### config.mk
export PLATFORM = asap7
export DESIGN_NAME = vend_controller_flat
export DESIGN_NICKNAME = d
export VERILOG_FILES = /design/src/rtl/vend_pkg.sv /design/src/rtl/vend_if.sv /design/src/rtl/vend_idle_timer.sv /design/src/rtl/vend_controller.sv /design/src/flat_wrapper.sv
export SDC_FILE = /design/constraint.sdc
export NUM_CORES = 1
export LEC_CHECK = 0
export BUFFER_PORTS_ARGS = -buffer_cell BUFx2_ASAP7_75t_R
export CORE_ASPECT_RATIO = 0.5
export CORE_MARGIN = 0.75
export CORE_UTILIZATION = 55
export CORNER = BC
export CTS_CLUSTER_SIZE = 25
export DETAILED_ROUTE_END_ITERATION = 7
export PLACE_DENSITY = 0.77
export SYNTH_ARGS = -nofsm -noshare
export SYNTH_HDL_FRONTEND = slang
export SYNTH_SLANG_ARGS = --single-unit
### constraint.sdc
# times in ps, capacitances in fF
create_clock -name clk -period 260 [get_ports clk]
set_clock_uncertainty 10 [all_clocks]
set_input_delay 39 -clock clk [delete_from_list [all_inputs] [get_ports clk]]
set_output_delay 39 -clock clk [all_outputs]
set_load 1 [all_outputs]
### src/rtl/vend_pkg.sv
// Shared types and constants for the vending controller: FSM states, coin codes and values.
package vend_pkg;

  localparam int unsigned COIN_W      = 3;
  localparam int unsigned VALUE_W     = 5;
  localparam int unsigned VAL_5       = 5;
  localparam int unsigned VAL_10      = 10;
  localparam int unsigned VAL_25      = 25;
  localparam int unsigned CHANGE_UNIT = 5;

  localparam logic [COIN_W-1:0] COIN_NONE = 3'd0;
  localparam logic [COIN_W-1:0] COIN_5    = 3'd1;
  localparam logic [COIN_W-1:0] COIN_10   = 3'd2;
  localparam logic [COIN_W-1:0] COIN_25   = 3'd4;

  typedef enum logic [1:0] {
    ST_IDLE     = 2'd0,
    ST_COLLECT  = 2'd1,
    ST_DISPENSE = 2'd2,
    ST_CHANGE   = 2'd3
  } vend_state_t;

  // Credit value of a coin code; zero for no coin and for unknown codes.
  function automatic logic [VALUE_W-1:0] coin_value(input logic [COIN_W-1:0] code);
    logic [VALUE_W-1:0] v;
    v = '0;
    case (code)
      COIN_5:  v = VALUE_W'(VAL_5);
      COIN_10: v = VALUE_W'(VAL_10);
      COIN_25: v = VALUE_W'(VAL_25);
      default: v = '0;
    endcase
    return v;
  endfunction

  function automatic logic coin_is_valid(input logic [COIN_W-1:0] code);
    return (code == COIN_5) || (code == COIN_10) || (code == COIN_25);
  endfunction

endpackage

### src/rtl/vend_if.sv
// User/mechanism-side signal bundle of the vending controller.
interface vend_if #(
  parameter int unsigned CREDIT_W = 6
);
  import vend_pkg::*;

  logic [COIN_W-1:0]   coin;
  logic                cancel;
  logic                dispense_req;
  logic                dispense_ack;
  logic                change_valid;
  logic                change_ready;
  logic [CREDIT_W-1:0] credit;
  logic                coin_reject;
  logic                busy;

  // Environment side: coin slot, cancel button, mechanism and hopper.
  modport master (
    output coin, cancel, dispense_ack, change_ready,
    input  dispense_req, change_valid, credit, coin_reject, busy
  );

  // Controller side.
  modport slave (
    input  coin, cancel, dispense_ack, change_ready,
    output dispense_req, change_valid, credit, coin_reject, busy
  );

endinterface

### src/rtl/vend_idle_timer.sv
// Idle counter for the COLLECT state; flags expiry once it has counted TIMEOUT-1 cycles.
module vend_idle_timer #(
  parameter int unsigned TIMEOUT = 255
) (
  input  logic clk,
  input  logic arst,
  input  logic clear,
  input  logic enable,
  output logic expired
);

  localparam int unsigned CNT_W = (TIMEOUT > 1) ? $clog2(TIMEOUT) : 1;
  localparam logic [CNT_W-1:0] LAST = CNT_W'(TIMEOUT - 1);

  logic [CNT_W-1:0] cnt_q;

  // Saturates at LAST so expiry stays asserted until cleared.
  always_ff @(posedge clk or posedge arst) begin
    if (arst) begin
      cnt_q <= '0;
    end else if (clear) begin
      cnt_q <= '0;
    end else if (enable && (cnt_q != LAST)) begin
      cnt_q <= cnt_q + CNT_W'(1);
    end
  end

  assign expired = (cnt_q == LAST);

endmodule

### src/rtl/vend_controller.sv
// Coin-operated vending controller: collects credit, requests dispense, returns change in 5-unit coins.
module vend_controller
  import vend_pkg::*;
#(
  parameter int unsigned PRICE    = 15,
  parameter int unsigned TIMEOUT  = 255,
  parameter int unsigned CREDIT_W = 6
) (
  input  logic   clk,
  input  logic   arst,
  vend_if.slave  bus
);

  localparam logic [CREDIT_W-1:0] PRICE_C    = CREDIT_W'(PRICE);
  localparam logic [CREDIT_W-1:0] UNIT_C     = CREDIT_W'(CHANGE_UNIT);
  localparam logic [CREDIT_W-1:0] MAX_CREDIT = CREDIT_W'(PRICE - CHANGE_UNIT + VAL_25);

  vend_state_t         state_q, state_d;
  logic [CREDIT_W-1:0] credit_q, credit_d;
  logic                reject_q, reject_d;
  logic                coin_present;
  logic                coin_ok;
  logic                coin_accept;
  logic                timer_clear;
  logic                timer_en;
  logic                timer_expired;

  assign coin_present = (bus.coin != COIN_NONE);
  assign coin_ok      = coin_is_valid(bus.coin);

  vend_idle_timer #(
    .TIMEOUT (TIMEOUT)
  ) u_idle_timer (
    .clk     (clk),
    .arst    (arst),
    .clear   (timer_clear),
    .enable  (timer_en),
    .expired (timer_expired)
  );

  // State and datapath registers.
  always_ff @(posedge clk or posedge arst) begin
    if (arst) begin
      state_q  <= ST_IDLE;
      credit_q <= '0;
      reject_q <= 1'b0;
    end else begin
      state_q  <= state_d;
      credit_q <= credit_d;
      reject_q <= reject_d;
    end
  end

  // Next state, next credit and coin reject decision.
  always_comb begin
    state_d     = state_q;
    credit_d    = credit_q;
    reject_d    = 1'b0;
    coin_accept = 1'b0;

    case (state_q)
      ST_IDLE: begin
        // Cancel is meaningless with no credit, so a coin is taken regardless.
        if (coin_ok) begin
          coin_accept = 1'b1;
          credit_d    = credit_q + CREDIT_W'(coin_value(bus.coin));
          state_d     = (credit_d >= PRICE_C) ? ST_DISPENSE : ST_COLLECT;
        end else begin
          reject_d = coin_present;
        end
      end

      ST_COLLECT: begin
        if (bus.cancel) begin
          reject_d = coin_present;
          state_d  = ST_CHANGE;
        end else if (coin_ok) begin
          coin_accept = 1'b1;
          credit_d    = credit_q + CREDIT_W'(coin_value(bus.coin));
          state_d     = (credit_d >= PRICE_C) ? ST_DISPENSE : ST_COLLECT;
        end else begin
          reject_d = coin_present;
          if (timer_expired) begin
            state_d = ST_CHANGE;
          end
        end
      end

      ST_DISPENSE: begin
        reject_d = coin_present;
        if (bus.dispense_ack) begin
          credit_d = credit_q - PRICE_C;
          state_d  = (credit_d == '0) ? ST_IDLE : ST_CHANGE;
        end
      end

      ST_CHANGE: begin
        reject_d = coin_present;
        if (credit_q == '0) begin
          state_d = ST_IDLE;
        end else if (bus.change_ready) begin
          credit_d = credit_q - UNIT_C;
          if (credit_d == '0) begin
            state_d = ST_IDLE;
          end
        end
      end

      default: begin
        state_d  = ST_IDLE;
        credit_d = '0;
      end
    endcase
  end

  // Timer restarts on every accepted coin and is held at zero outside COLLECT.
  assign timer_clear = coin_accept || (state_q != ST_COLLECT);
  assign timer_en    = (state_q == ST_COLLECT);

  // Moore outputs decoded from registered state and credit.
  always_comb begin
    bus.dispense_req = 1'b0;
    bus.change_valid = 1'b0;
    bus.busy         = 1'b0;
    bus.credit       = credit_q;
    bus.coin_reject  = reject_q;
    bus.dispense_req = (state_q == ST_DISPENSE);
    bus.change_valid = (state_q == ST_CHANGE) && (credit_q != '0);
    bus.busy         = (state_q != ST_IDLE);
  end

  a_credit_unit : assert property (@(posedge clk) disable iff (arst)
    (credit_q % UNIT_C) == '0);

  a_credit_max : assert property (@(posedge clk) disable iff (arst)
    credit_q <= MAX_CREDIT);

endmodule

### src/flat_wrapper.sv
// flat-port wrapper written by rule: the top's interface ports become plain ports
module vend_controller_flat import vend_pkg::*;
#(
  parameter int unsigned PRICE    = 15,
  parameter int unsigned TIMEOUT  = 255,
  parameter int unsigned CREDIT_W = 6
)
  (clk, arst, bus_coin, bus_cancel, bus_dispense_ack, bus_change_ready, bus_dispense_req, bus_change_valid, bus_credit, bus_coin_reject, bus_busy);
  vend_if #(.CREDIT_W(CREDIT_W)) bus_i ();
  input  logic clk;
  input  logic arst;
  input wire logic [$bits(bus_i.coin)-1:0] bus_coin;
  input wire logic [$bits(bus_i.cancel)-1:0] bus_cancel;
  input wire logic [$bits(bus_i.dispense_ack)-1:0] bus_dispense_ack;
  input wire logic [$bits(bus_i.change_ready)-1:0] bus_change_ready;
  output wire logic [$bits(bus_i.dispense_req)-1:0] bus_dispense_req;
  output wire logic [$bits(bus_i.change_valid)-1:0] bus_change_valid;
  output wire logic [$bits(bus_i.credit)-1:0] bus_credit;
  output wire logic [$bits(bus_i.coin_reject)-1:0] bus_coin_reject;
  output wire logic [$bits(bus_i.busy)-1:0] bus_busy;
  assign bus_i.coin = bus_coin;
  assign bus_i.cancel = bus_cancel;
  assign bus_i.dispense_ack = bus_dispense_ack;
  assign bus_i.change_ready = bus_change_ready;
  assign bus_dispense_req = bus_i.dispense_req;
  assign bus_change_valid = bus_i.change_valid;
  assign bus_credit = bus_i.credit;
  assign bus_coin_reject = bus_i.coin_reject;
  assign bus_busy = bus_i.busy;
  vend_controller #(.PRICE(PRICE), .TIMEOUT(TIMEOUT), .CREDIT_W(CREDIT_W)) u_core (.clk(clk), .arst(arst), .bus(bus_i));
endmodule
# Word level (Yosys, flattened, before mapping)
# Cells that the tools add are included.
op_classes:
  n_eq_ne: 18
  add_sub_neg: 5
  magnitude_cmp: 2
  n_mux: 32
  n_reduce_logical: 16
op_table:
  columns: ["op", "count"]
  rows:
  - ["6-bit two-way mux", 6]
  - ["6-bit one-hot mux with 4 select lines", 1]
  - ["2-bit two-way mux", 11]
  - ["5-bit two-way mux", 4]
  - ["6-bit zero test", 3]
  - ["8-bit two-way mux", 2]
  - ["5-bit one-hot mux with 3 select lines", 1]
  - ["6-bit by 5-bit adder with 6-bit output", 2]
  - ["6-bit by 4-bit greater-or-equal comparator with 1-bit output, second input constant", 2]
  - ["8-bit by 1-bit adder with 8-bit output, second input constant", 1]
  - ["8-bit equality test, second input constant", 1]
  - ["2-bit inequality test, second input constant", 4]
  - ["8-bit inequality test, second input constant", 1]
  - ["2-bit one-hot mux with 4 select lines", 1]
  - ["2-bit by 1-bit inequality test with 1-bit output, second input constant", 3]
  - ["6-bit AND reduction", 1]
  - ["6-bit nonzero test", 1]
  - ["6-bit by 3-bit subtractor with 6-bit output, second input constant", 1]
  - ["6-bit by 4-bit subtractor with 6-bit output, second input constant", 1]
  - ["5-bit AND reduction", 1]
  - ["2-bit equality test, second input constant", 2]
  - ["1-bit two-way mux", 4]
  - ["4-bit by 2-bit inequality test with 1-bit output, second input constant", 1]
  - ["2-bit nonzero test", 2]
  - ["other kinds (13)", 16]
totals:
  ff_bits: 17
  output_inout_bits: 10
  word_cells: 77

# Longest topological paths before layout
# Gate-level depths: netlist of the first run.
logic_depth:
  word_depth: 12
  ltp_mapped: 9

# Modules after synthesis
# Synthesis of the first run repeated with hierarchy kept, for this count alone.
hier_totals:
  hier_cells: 194
  hier_area_um2: 24.232
modules_own_cells:
  columns: ["mod", "seq_area_each_um2", "cells_per_inst", "n_inst", "area_per_inst_um2"]
  rows:
  - ["vend_controller", 3.412, 154, 1, 18.138]
  - ["vend_idle_timer", 3.033, 40, 1, 6.094]

# Least setup slack after synthesis of the first run
# OpenSTA, ideal clock, no wires.
synth_timing:
  path_type: "flip-flop to flip-flop"
  startpoint: "register u_core.credit_q[5], in the netlist u_core.bus.credit[5]"
  endpoint: "register u_core.credit_q[2], in the netlist u_core.bus.credit[2]"
  setup_time_ps: 14.7
  stages_incl_launch_ff: 9
  path_buffers: 1
  setup_slack_ps: 33.1
  arrival_ps: 202.2
  cell_sequence: "DFFASRHQNx1 > BUFx2 > AND3x1 > AO21x1 > OA21x2 > OA21x2 > AOI21x1 > OA211x2 > XNOR2x2"
synth_between:
  elab_chain_len: 3
synth_lines:
  columns: ["element", "line", "text"]
  rows:
  - ["start, declared", "vend_controller.sv:19", "logic [CREDIT_W-1:0] credit_q, credit_d;"]
  - ["start signal, assigned", "vend_controller.sv:49", "credit_q <= credit_d;"]
  - ["6-bit zero test", "vend_controller.sv:99", "if (credit_q == '0) begin"]
  - ["2-bit inequality test (no source line)", null, null]
  - ["6-bit AND reduction (no source line)", null, null]
# Every way passes these cells.
# A chain may end at the register's enable or synchronous reset.

# Worst setup path in the final report of the first run
layout_timing:
  startpoint: "register u_core.credit_q[1], in the netlist u_core.bus.credit[1]"
  endpoint: "register u_core.credit_q[2], in the netlist u_core.bus.credit[2]"
layout_between:
  elab_chain_len: 4
  word_cells_on_any_way: 14
  cone_classes: "add/sub: 4; eq/ne: 1; mux: 7; reduce/logical: 2"
layout_lines:
  columns: ["element", "line", "text"]
  rows:
  - ["6-bit by 3-bit subtractor with 6-bit output or 6-bit by 5-bit adder with 6-bit output (tied branches)", "vend_controller.sv:102, vend_controller.sv:79", null]
  - ["6-bit two-way mux (on tied branches)", "vend_controller.sv:101, vend_controller.sv:77", null]
  - ["6-bit two-way mux (on tied branches)", "vend_controller.sv:99, vend_controller.sv:74", null]
  - ["6-bit one-hot mux with 4 select lines", "vend_controller.sv:61", "case (state_q)"]
# Several ways; a longest one is shown, not always the timed one. The select of a mux whose other input is x is not followed.

==> results of run 1 <==
## metrics by stage
step | util [%] | cell area (sq um)
CTS | 66.8 | 26.5
global route | 66.8 | 26.5
floorplan | - | 24.0
global placement | 65.7 | 26.1
finish | 66.8 | 26.5
detailed placement | 65.7 | 26.1
## flip-flops by register name, indices dropped and copies added, names as in the netlist
name,count
u_core.u_idle_timer.cnt_q,8
u_core.bus.credit,6
u_core.state_q,2
u_core.bus.coin_reject,1
## final cells by class
type / instances / area, sq um
Clock buffer: 4 / 0.452
Multi-Input combinational cell: 138 / 14.8
Tie cell: 17 / 0.744
Tap cell: 32 / 0.933
Timing Repair Buffer: 28 / 2.20
Sequential cell: 17 / 6.44
Inverter: 21 / 0.933
Fill cell: 247 / 13.2
## logic make-up (layout without fill, tap and decap cells)
family	Yosys count	after routing	share of synthesized area (%)
simple gates	73	73	29.1
xor+xnor	13	13	8.94
flops	17	17	27.6
other cells	1	17	0.188
fa+ha+maj	2	2	1.13
compound gates	50	50	24.3
buf+inv	33	53	8.69
## Yosys cell counts
| master | number |
|---|---|
| AO221x1 | 1 |
| OR3x1 | 13 |
| AO22x1 | 1 |
| NOR2x1 | 6 |
| AOI221x1 | 1 |
| AOI22x1 | 1 |
| NOR2x2 | 1 |
| AOI211x1 | 1 |
| OR5x1 | 1 |
| MAJx2 | 2 |
| OA33x2 | 1 |
| AND3x1 | 14 |
| INVx1 | 20 |
| NAND2x1 | 16 |
| AND2x4 | 2 |
| TIEHIx1 | 1 |
| OAI21x1 | 8 |
| BUFx2 | 5 |
| NAND3x1 | 1 |
| OAI22x1 | 2 |
| AOI21x1 | 5 |
| INVx2 | 1 |
| AND2x2 | 5 |
| BUFx6f | 2 |
| XOR2x2 | 1 |
| XNOR2x2 | 12 |
| AND4x1 | 2 |
| AO21x1 | 14 |
| OA211x2 | 5 |
| OA22x2 | 2 |
| OA21x2 | 8 |
| BUFx3 | 5 |
| DFFASRHQNx1 | 17 |
| OR4x1 | 4 |
| AND5x1 | 1 |
| OR2x2 | 7 |
## routing by layer
metal	vias to the layer above	track usage, %
M1	704	-
M2	1021	20.5
M3	100	19.4
M4	13	1.95
M5	0	2.05
M6	0	0
M7	-	0
## path summary, 6_finish.rpt
check	startpoint	endpoint	slack (ps)	depth (start not counted)
min in group clk	bus_coin[2]	u_core.bus.coin_reject$_DFF_PP0_	25	2
worst max register to register	u_core.bus.credit[1]$_DFFE_PP0P_	u_core.bus.credit[2]$_DFFE_PP0P_	18	7
worst min register to register	u_core.u_idle_timer.cnt_q[5]$_DFFE_PP0P_	u_core.u_idle_timer.cnt_q[5]$_DFFE_PP0P_	41	2
worst max-delay path	u_core.bus.credit[1]$_DFFE_PP0P_	u_core.bus.credit[2]$_DFFE_PP0P_	18	7
max in group asynchronous	arst	u_core.bus.credit[4]$_DFFE_PP0P_	204	2
worst min-delay path	arst	u_core.u_idle_timer.cnt_q[2]$_DFFE_PP0P_	14	2
## power breakdown
part,internal (uW),switching [uW]
sequential,124,39.3
clock,41.5,33.3
combinational,312,286
==> flow_summary.toml, run 1 <==
[pwr]
ir_worst_vdd_mv = 7.33
powerDensity_mw_per_mm2 = 31600
total_power_uw = 837
cellLeakagePower_uw = 0.0149

[clock_network]
cts_tree = "done"
cts_setup_buffers = 0
holdBufCountCts = 0
cts_resized = 0
htree_levels = 1
cts_sinks = 17
cts_root_buf = "BUFx2"
insertion_delay_ps = 34
numCtsBuffers = 3
clkTransAtPathRegs_ps = 24
clockBufferDepth = 2

[grt]
grt_pass1_wl_um = 754
grt_max_degree = 18
grtUsageTotal_pct = 9.09
grt_pass1_vias = 1728
grt_overflow = 0

[timing]
fin_hold_ws_ps = 14.2
max_slew.worst_pin.slew_ps = 107
slew_violations = 0
relSlewSlack_pct = 66.5
period_minus_slack_ps = 242
rsz0062_at_grt = "false"
setup_tns_ps = 0
post-route-period-util_pct = 93.0
setup_viol = 0
timing.fmax_mhz = 4140
hold_violations = 0
fin_ws_ps = 18.3

[synthesis]
ys_types = 36
netlist_instances = 189
syn_area_sq_um = 23.3
yosys-top-cells-area = "DFFASRHQNx1 28%, XNOR2x2 8.3%, NAND2x1 6.0%, AND3x1 5.3%, AO21x1 5.3%"
ys_seq_area_share_pct = 27.6
ys_warn_count = 1
yosys.area.top_type = "DFFASRHQNx1"
synth_area_per_cell_sq_um = 0.123
yosysTopAreaCellShare_pct = 27.6
synth_seq_cells = 17

[cells_and_area]
nNetsFinal = 234
final_layout_size_suffix_gt1_share_pct = 35.1
n_antenna_cell = 0
syn_to_final_growth_pct = 13.7
final_cell_mix = "20 x INVx1, 20 x BUFx2, 17 x DFFASRHQNx1, 17 x TIEHIx1, 16 x NAND2x1"
layoutNonFillerInstCount = 257

[critical_path]
critical-path-top-delay-family = "compound AO/OA/AOI/OAI gates"
cp_num_buf_inv = 0
critPathSlowestCell = "DFFASRHQNx1"
startpoint_type = "flip-flop"
worstPathMaxFanout = 9
crit_chain = "AND3x1 > AO21x1 > OA21x2 > OA21x2 > AOI21x1 > OA211x2 > XNOR2x2"
max_stage_delay_ps = 65
path_class = "reg -> reg"
cp_common_cell = "OA21x2"
crit_required_ps = 273
crit_arrival_ps = 255
cp-end-kind = "flip-flop"

[drt]
wire_per_inst_um = 1.69
routed-wl-m3_um = 222
drt-pass1-iter-count = 2
drc = 0
wl_m2_um = 166
wl_um = 435
ant_nets = 0
vias = 1838
first_iter_violations = 33
top_layer = "M5"
via_per_inst = 7.15
wl_m4_um = 35

[placement]
dp_cells = 253
io_buffers = 17
place.gp.congestion = 0.561
dp_hpwl_um = 345
place_ws_ps = 16.7

[floorplanning]
design.core.area_sq_um = 39.7
fp.dieW_um = 10.7
num_rows = 16
die_area_sq_um = 65.4
start_util_pct = 58.8
die_y_um = 6.10
io_pins = 18

[worst_hold_path]
hp-class = "in -> async"

[outcome]
outcome = "completed"

[run]
maxCapViolations = 0
Power figures use the tool's default switching activity.
==> inputs of run 2 (changes only) <==
- CTS_BUF_LIST: default -> BUFx16f_ASAP7_75t_R
- SYNTH_HIERARCHICAL: default -> 1
- SYNTH_MINIMUM_KEEP_SIZE: default -> 0
==> flow_summary.toml, run 2 <==
[outcome]
outcome = "finished with violations"
violations = "negative setup slack"

[clock_network]
cts_tree = "done"
cts_sinks = 17
clockBufferDepth = 2
numCtsBuffers = 3
holdBufCountCts = 0
cts_root_buf = "BUFx16f"
insertion_delay_ps = 28
clkTransAtPathRegs_ps = 8
htree_levels = 1

[pwr]
p_clk_share_pct = 14.9
netSwitchingFraction_pct = 40.5
combPwrFrac_pct = 70.9
intPower_uw = 595
cellLeakagePower_uw = 0.0176
powerDensity_mw_per_mm2 = 33800
power.switching_uw = 404
total_power_uw = 999
pwr-share-seq_pct = 14.2
ir_worst_vdd_mv = 10.9

[synthesis]
synth_most_common_cell = "INVx1"
synthArstFlopShare_pct = 100
ys_seq_area_share_pct = 26.6
ys.flop_type = "DFFASRHQNx1"
yosysTopAreaCellShare_pct = 26.6
yosys.area.top_type = "DFFASRHQNx1"
netlist_instances = 194
yosys-top-cells-area = "DFFASRHQNx1 27%, XNOR2x2 6.0%, OR3x1 5.4%, AO21x1 4.0%, NAND2x1 4.0%"
synthTopCellsByCount = "21 x INVx1, 17 x DFFASRHQNx1, 15 x OR3x1, 11 x AO21x1, 11 x NAND2x1"
ys_warn_count = 34
synth_area_per_cell_sq_um = 0.125
ys_types = 42
synth_seq_cells = 17
syn_area_sq_um = 24.2

[critical_path]
cp-end-kind = "flip-flop"
startpoint_type = "primary input"
crit_arrival_ps = 265
crit_required_ps = 264
path_class = "in -> reg"
worstPathMaxFanout = 4

[cells_and_area]
nNetsFinal = 256
top_register = "u_core/u_idle_timer/cnt_q"
largest_reg_flops = 8
final_layout_size_suffix_gt1_share_pct = 41.9
utilization_pct = 68.9
final_cell_mix = "29 x BUFx3, 20 x INVx1, 17 x DFFASRHQNx1, 17 x TIEHIx1, 16 x BUFx2"
final_common_cell = "BUFx3"
syn_to_final_growth_pct = 21.9
n_antenna_cell = 0
design_area_sq_um = 29.5

[timing]
post-route-period-util_pct = 100
setup_viol = 1
relSlewSlack_pct = 82.7
setup_tns_ps = -1.06
timing.fmax_mhz = 3830
max_slew.worst_pin.slew_ps = 55.5
period_minus_slack_ps = 261
slew_violations = 0
fin_ws_ps = -1.06
hold_violations = 0
rsz0062_at_grt = "true"

[floorplanning]
die_y_um = 6.19
io_pins = 18
design.core.area_sq_um = 42.9
fp.dieW_um = 10.9
start_util_pct = 56.5
die_area_sq_um = 67.4
num_rows = 17

[drt]
wl_um = 472
drt-pass1-iter-count = 4
routed-wl-m3_um = 249
ant_nets = 0
vias = 1945
wl_m4_um = 39
via_per_inst = 6.95
wire_per_inst_um = 1.69
drc = 0
first_iter_violations = 41
wl_m2_um = 174

[grt]
grt_overflow = 0
grt_pass1_vias = 1867
grt_pass1_wl_um = 812
grtUsageTotal_pct = 9.40
grt_max_degree = 17

[placement]
place_ws_ps = -29.6
dp_hpwl_um = 385
io_buffers = 17
place.gp.congestion = 0.609
dpl_cell_area_sq_um = 28.5

[run]
maxCapViolations = 0

[worst_hold_path]
hp-class = "in -> async"
[run 2: cell types whose count changed in the layout (fill, tap and decap cells not counted), sizes merged, moves of 3 or more]
cell | before | now
AND3 | 14 | 8
XOR2 | 1 | 5
INV | 21 | 24
AO32 | 0 | 3
NAND2 | 16 | 12
BUF | 32 | 49
OA211 | 5 | 1
AND2 | 7 | 11
[run 2: kinds of logic after synthesis]
logic type	after synthesis	synth area share [%]
xor+xnor	15	9.99
fa+ha+maj	2	1.38
simple gates	76	29.4
compound gates	46	22.9
buf+inv	36	9.33
other cells	2	0.361
flops	17	26.6
[run 2: power by group through the flow]
stage	Sequential [uW]	Combinational (uW)	Clock, uW
6_report	142	708	149
5_1_grt	144	738	152
4_1_cts	142	708	149
3_5_place_dp	143	705	0
3_3_place_gp	143	698	0
2_1_floorplan	144	570	0
[run 2: stage by stage]
step           hold WS, ps  instances
6_report              11.3        280
3_3_place_gp          39.6        276
2_1_floorplan         26.1        209
4_1_cts               11.9        280
3_5_place_dp          39.9        276
5_1_grt               11.1        280
[run 2: layout make-up]
cell class | instances | area [sq um]
clock buffer | 3 | 0.962
clock inverter | 1 | 0.0583
fill | 226 | 13.3
inverter | 23 | 1.05
multi-input combinational | 139 | 15.4
sequential | 17 | 6.44
tap | 34 | 0.991
tie | 17 | 0.744
timing repair buffer | 46 | 3.85
[run 2: worst paths after layout]
check,to,cells past startpoint,slack (ps),startpoint
max,u_core/state_q[0]$_DFFE_PP0P_,11,-1,bus_coin[0]
min,u_core/u_idle_timer/cnt_q[3]$_DFFE_PP0P_,2,11,arst
max reg2reg,u_core/state_q[0]$_DFFE_PP0P_,9,0.2,u_core/bus.credit[0]$_DFFE_PP0P_
min reg2reg,u_core/u_idle_timer/cnt_q[4]$_DFFE_PP0P_,2,42,u_core/u_idle_timer/cnt_q[4]$_DFFE_PP0P_
max in group asynchronous,u_core/bus.credit[4]$_DFFE_PP0P_,2,215,arst
min in group clk,u_core/bus.coin_reject$_DFF_PP0_,3,34,bus_cancel
[run 2: layer usage]
layer	vias up	track usage, %	share of wire (%)
M7	-	0	0
M5	0	1.46	1.9
M1	753	-	-
M3	107	21.4	53
M4	15	1.59	8.3
M2	1070	20.8	37
M6	0	0	0
[run 2: timing repair]
action,4_1_cts,5_1_grt
endpoints found under the hold margin,0,0
resized for setup,1,1
pin swaps,1,6
setup buffers,0,0
endpoints found under the setup margin,1,2
[run 2: critical path: stages]
cell and delay [ps]:
BUFx2 12, XNOR2x2 25, OR3x1 24, INVx2 9, FAx1 25, XOR2x2 32, XNOR2x2 26, AND4x1 11
AO32x1 22, AOI211x1 17, OA21x2 20
==> inputs of run 3 (changes only) <==
- SKIP_CTS_REPAIR_TIMING: default -> 1
==> flow_summary.toml, run 3 (synthesized netlist as in run 2, its figures left out) <==
[drt]
wire_per_inst_um = 1.69
drc = 0
wl_um = 472
via_per_inst = 6.94
ant_nets = 0
drt-pass1-iter-count = 4
vias = 1942
first_iter_violations = 36

[cells_and_area]
final_common_cell = "BUFx3"
final_layout_size_suffix_gt1_share_pct = 41.9
n_antenna_cell = 0
syn_to_final_growth_pct = 21.9
top_register = "u_core/u_idle_timer/cnt_q"
design_area_sq_um = 29.5
final_cell_mix = "29 x BUFx3, 21 x INVx1, 17 x DFFASRHQNx1, 17 x TIEHIx1, 16 x BUFx2"
utilization_pct = 68.9
nNetsFinal = 256
largest_reg_flops = 8

[pwr]
total_power_uw = 999
cellLeakagePower_uw = 0.0176
ir_worst_vdd_mv = 10.9
powerDensity_mw_per_mm2 = 33800

[timing]
post-route-period-util_pct = 100
hold_violations = 0
timing.fmax_mhz = 3840
fin_ws_ps = -0.689
rsz0062_at_grt = "true"
slew_violations = 0
max_slew.worst_pin.slew_ps = 55.9
period_minus_slack_ps = 261
setup_viol = 1
fin_hold_ws_ps = 10.6
relSlewSlack_pct = 82.5

[grt]
grtUsageTotal_pct = 9.38
grt_max_degree = 17
grt_pass1_wl_um = 809
grt_overflow = 0
grt_pass1_vias = 1864

[outcome]
outcome = "finished with violations"
violations = "negative setup slack"

[critical_path]
cp_num_buf_inv = 2
rr_endpoint = "u_core/state_q[0]$_DFFE_PP0P_"
worstPathMaxFanout = 4
critPathSlowestCell = "XOR2x2"
max_stage_delay_ps = 31
startpoint_type = "primary input"
r2r_cells = 9
r2r_setup_slack_ps = 1
crit_chain = "BUFx2 > XNOR2x2 > OR3x1 > INVx1 > FAx1 > XOR2x2 > XNOR2x2 > AND4x1 > AO32x1 > AOI211x1 > OA21x2"
critical-path-top-delay-family = "XOR/XNOR gates"
cp_common_cell = "XNOR2x2"
timing.rr.start = "u_core/bus.credit[0]$_DFFE_PP0P_"
path_class = "in -> reg"
cp-end-kind = "flip-flop"
crit_required_ps = 265
crit_arrival_ps = 265

[clock_network]
insertion_delay_ps = 28
clkTransAtPathRegs_ps = 9
cts_sinks = 17
cts_tree = "done"
cts_root_buf = "BUFx16f"
numCtsBuffers = 3
htree_levels = 1
clockBufferDepth = 2

[floorplanning]
die_area_sq_um = 67.4
die_y_um = 6.19
design.core.area_sq_um = 42.9
io_pins = 18
num_rows = 17
start_util_pct = 56.5
fp.dieW_um = 10.9

[placement]
dp_hpwl_um = 385
io_buffers = 17
dpl_cell_area_sq_um = 28.5
place.gp.congestion = 0.609

[run]
maxCapViolations = 0

[worst_hold_path]
hp-class = "in -> async"
-- run 3: metal layers --
| layer | global-route usage [%] | vias to the layer above | routed length, um |
|---|---|---|---|
| M7 | 0 | - | 0 |
| M6 | 0 | 0 | 0 |
| M5 | 1.46 | 0 | 9 |
| M4 | 1.59 | 15 | 39 |
| M3 | 21.4 | 110 | 249 |
| M2 | 20.6 | 1064 | 174 |
| M1 | - | 753 | - |
-- run 3: final cells by class --
cell class	instances	area, sq um
tap	34	0.991
tie	17	0.744
sequential	17	6.44
fill	226	13.3
clock buffer	3	0.962
multi-input combinational	139	15.5
inverter	23	1.04
clock inverter	1	0.0583
timing repair buffer	46	3.85
-- run 3: metrics by stage --
step,cells,setup TNS (ps),setup slack [ps]
final,280,-0.689,-0.689
after detailed placement,276,-80.9,-29.6
after global placement,276,-55.8,-22.6
after floorplan,209,-25.5,-18.0
after global routing,280,-6.68,-6.68
after CTS,280,-1.41,-1.41
-- run 3: how the worst max path moves through the flow --
stage	from	to	slack [ps]	cells past startpoint
floorplan	bus_coin[2]	u_core/state_q[0]$_DFFE_PP0P_	-18	11
detailed placement	bus_coin[2]	u_core/state_q[0]$_DFFE_PP0P_	-30	11
CTS	bus_coin[2]	u_core/state_q[0]$_DFFE_PP0P_	-1	11
global placement	bus_coin[2]	u_core/state_q[0]$_DFFE_PP0P_	-23	11
global route	u_core/bus.credit[0]$_DFFE_PP0P_	u_core/state_q[0]$_DFFE_PP0P_	-7	9
finish	bus_coin[0]	u_core/state_q[0]$_DFFE_PP0P_	-0.7	11
-- run 3: power breakdown --
part / switching [uW] / leakage (uW) / internal [uW] / total (uW)
Clock: 42.3 / 0.00101 / 106 / 149
Combinational: 344 / 0.0147 / 364 / 708
Sequential: 18.0 / 0.00188 / 124 / 142
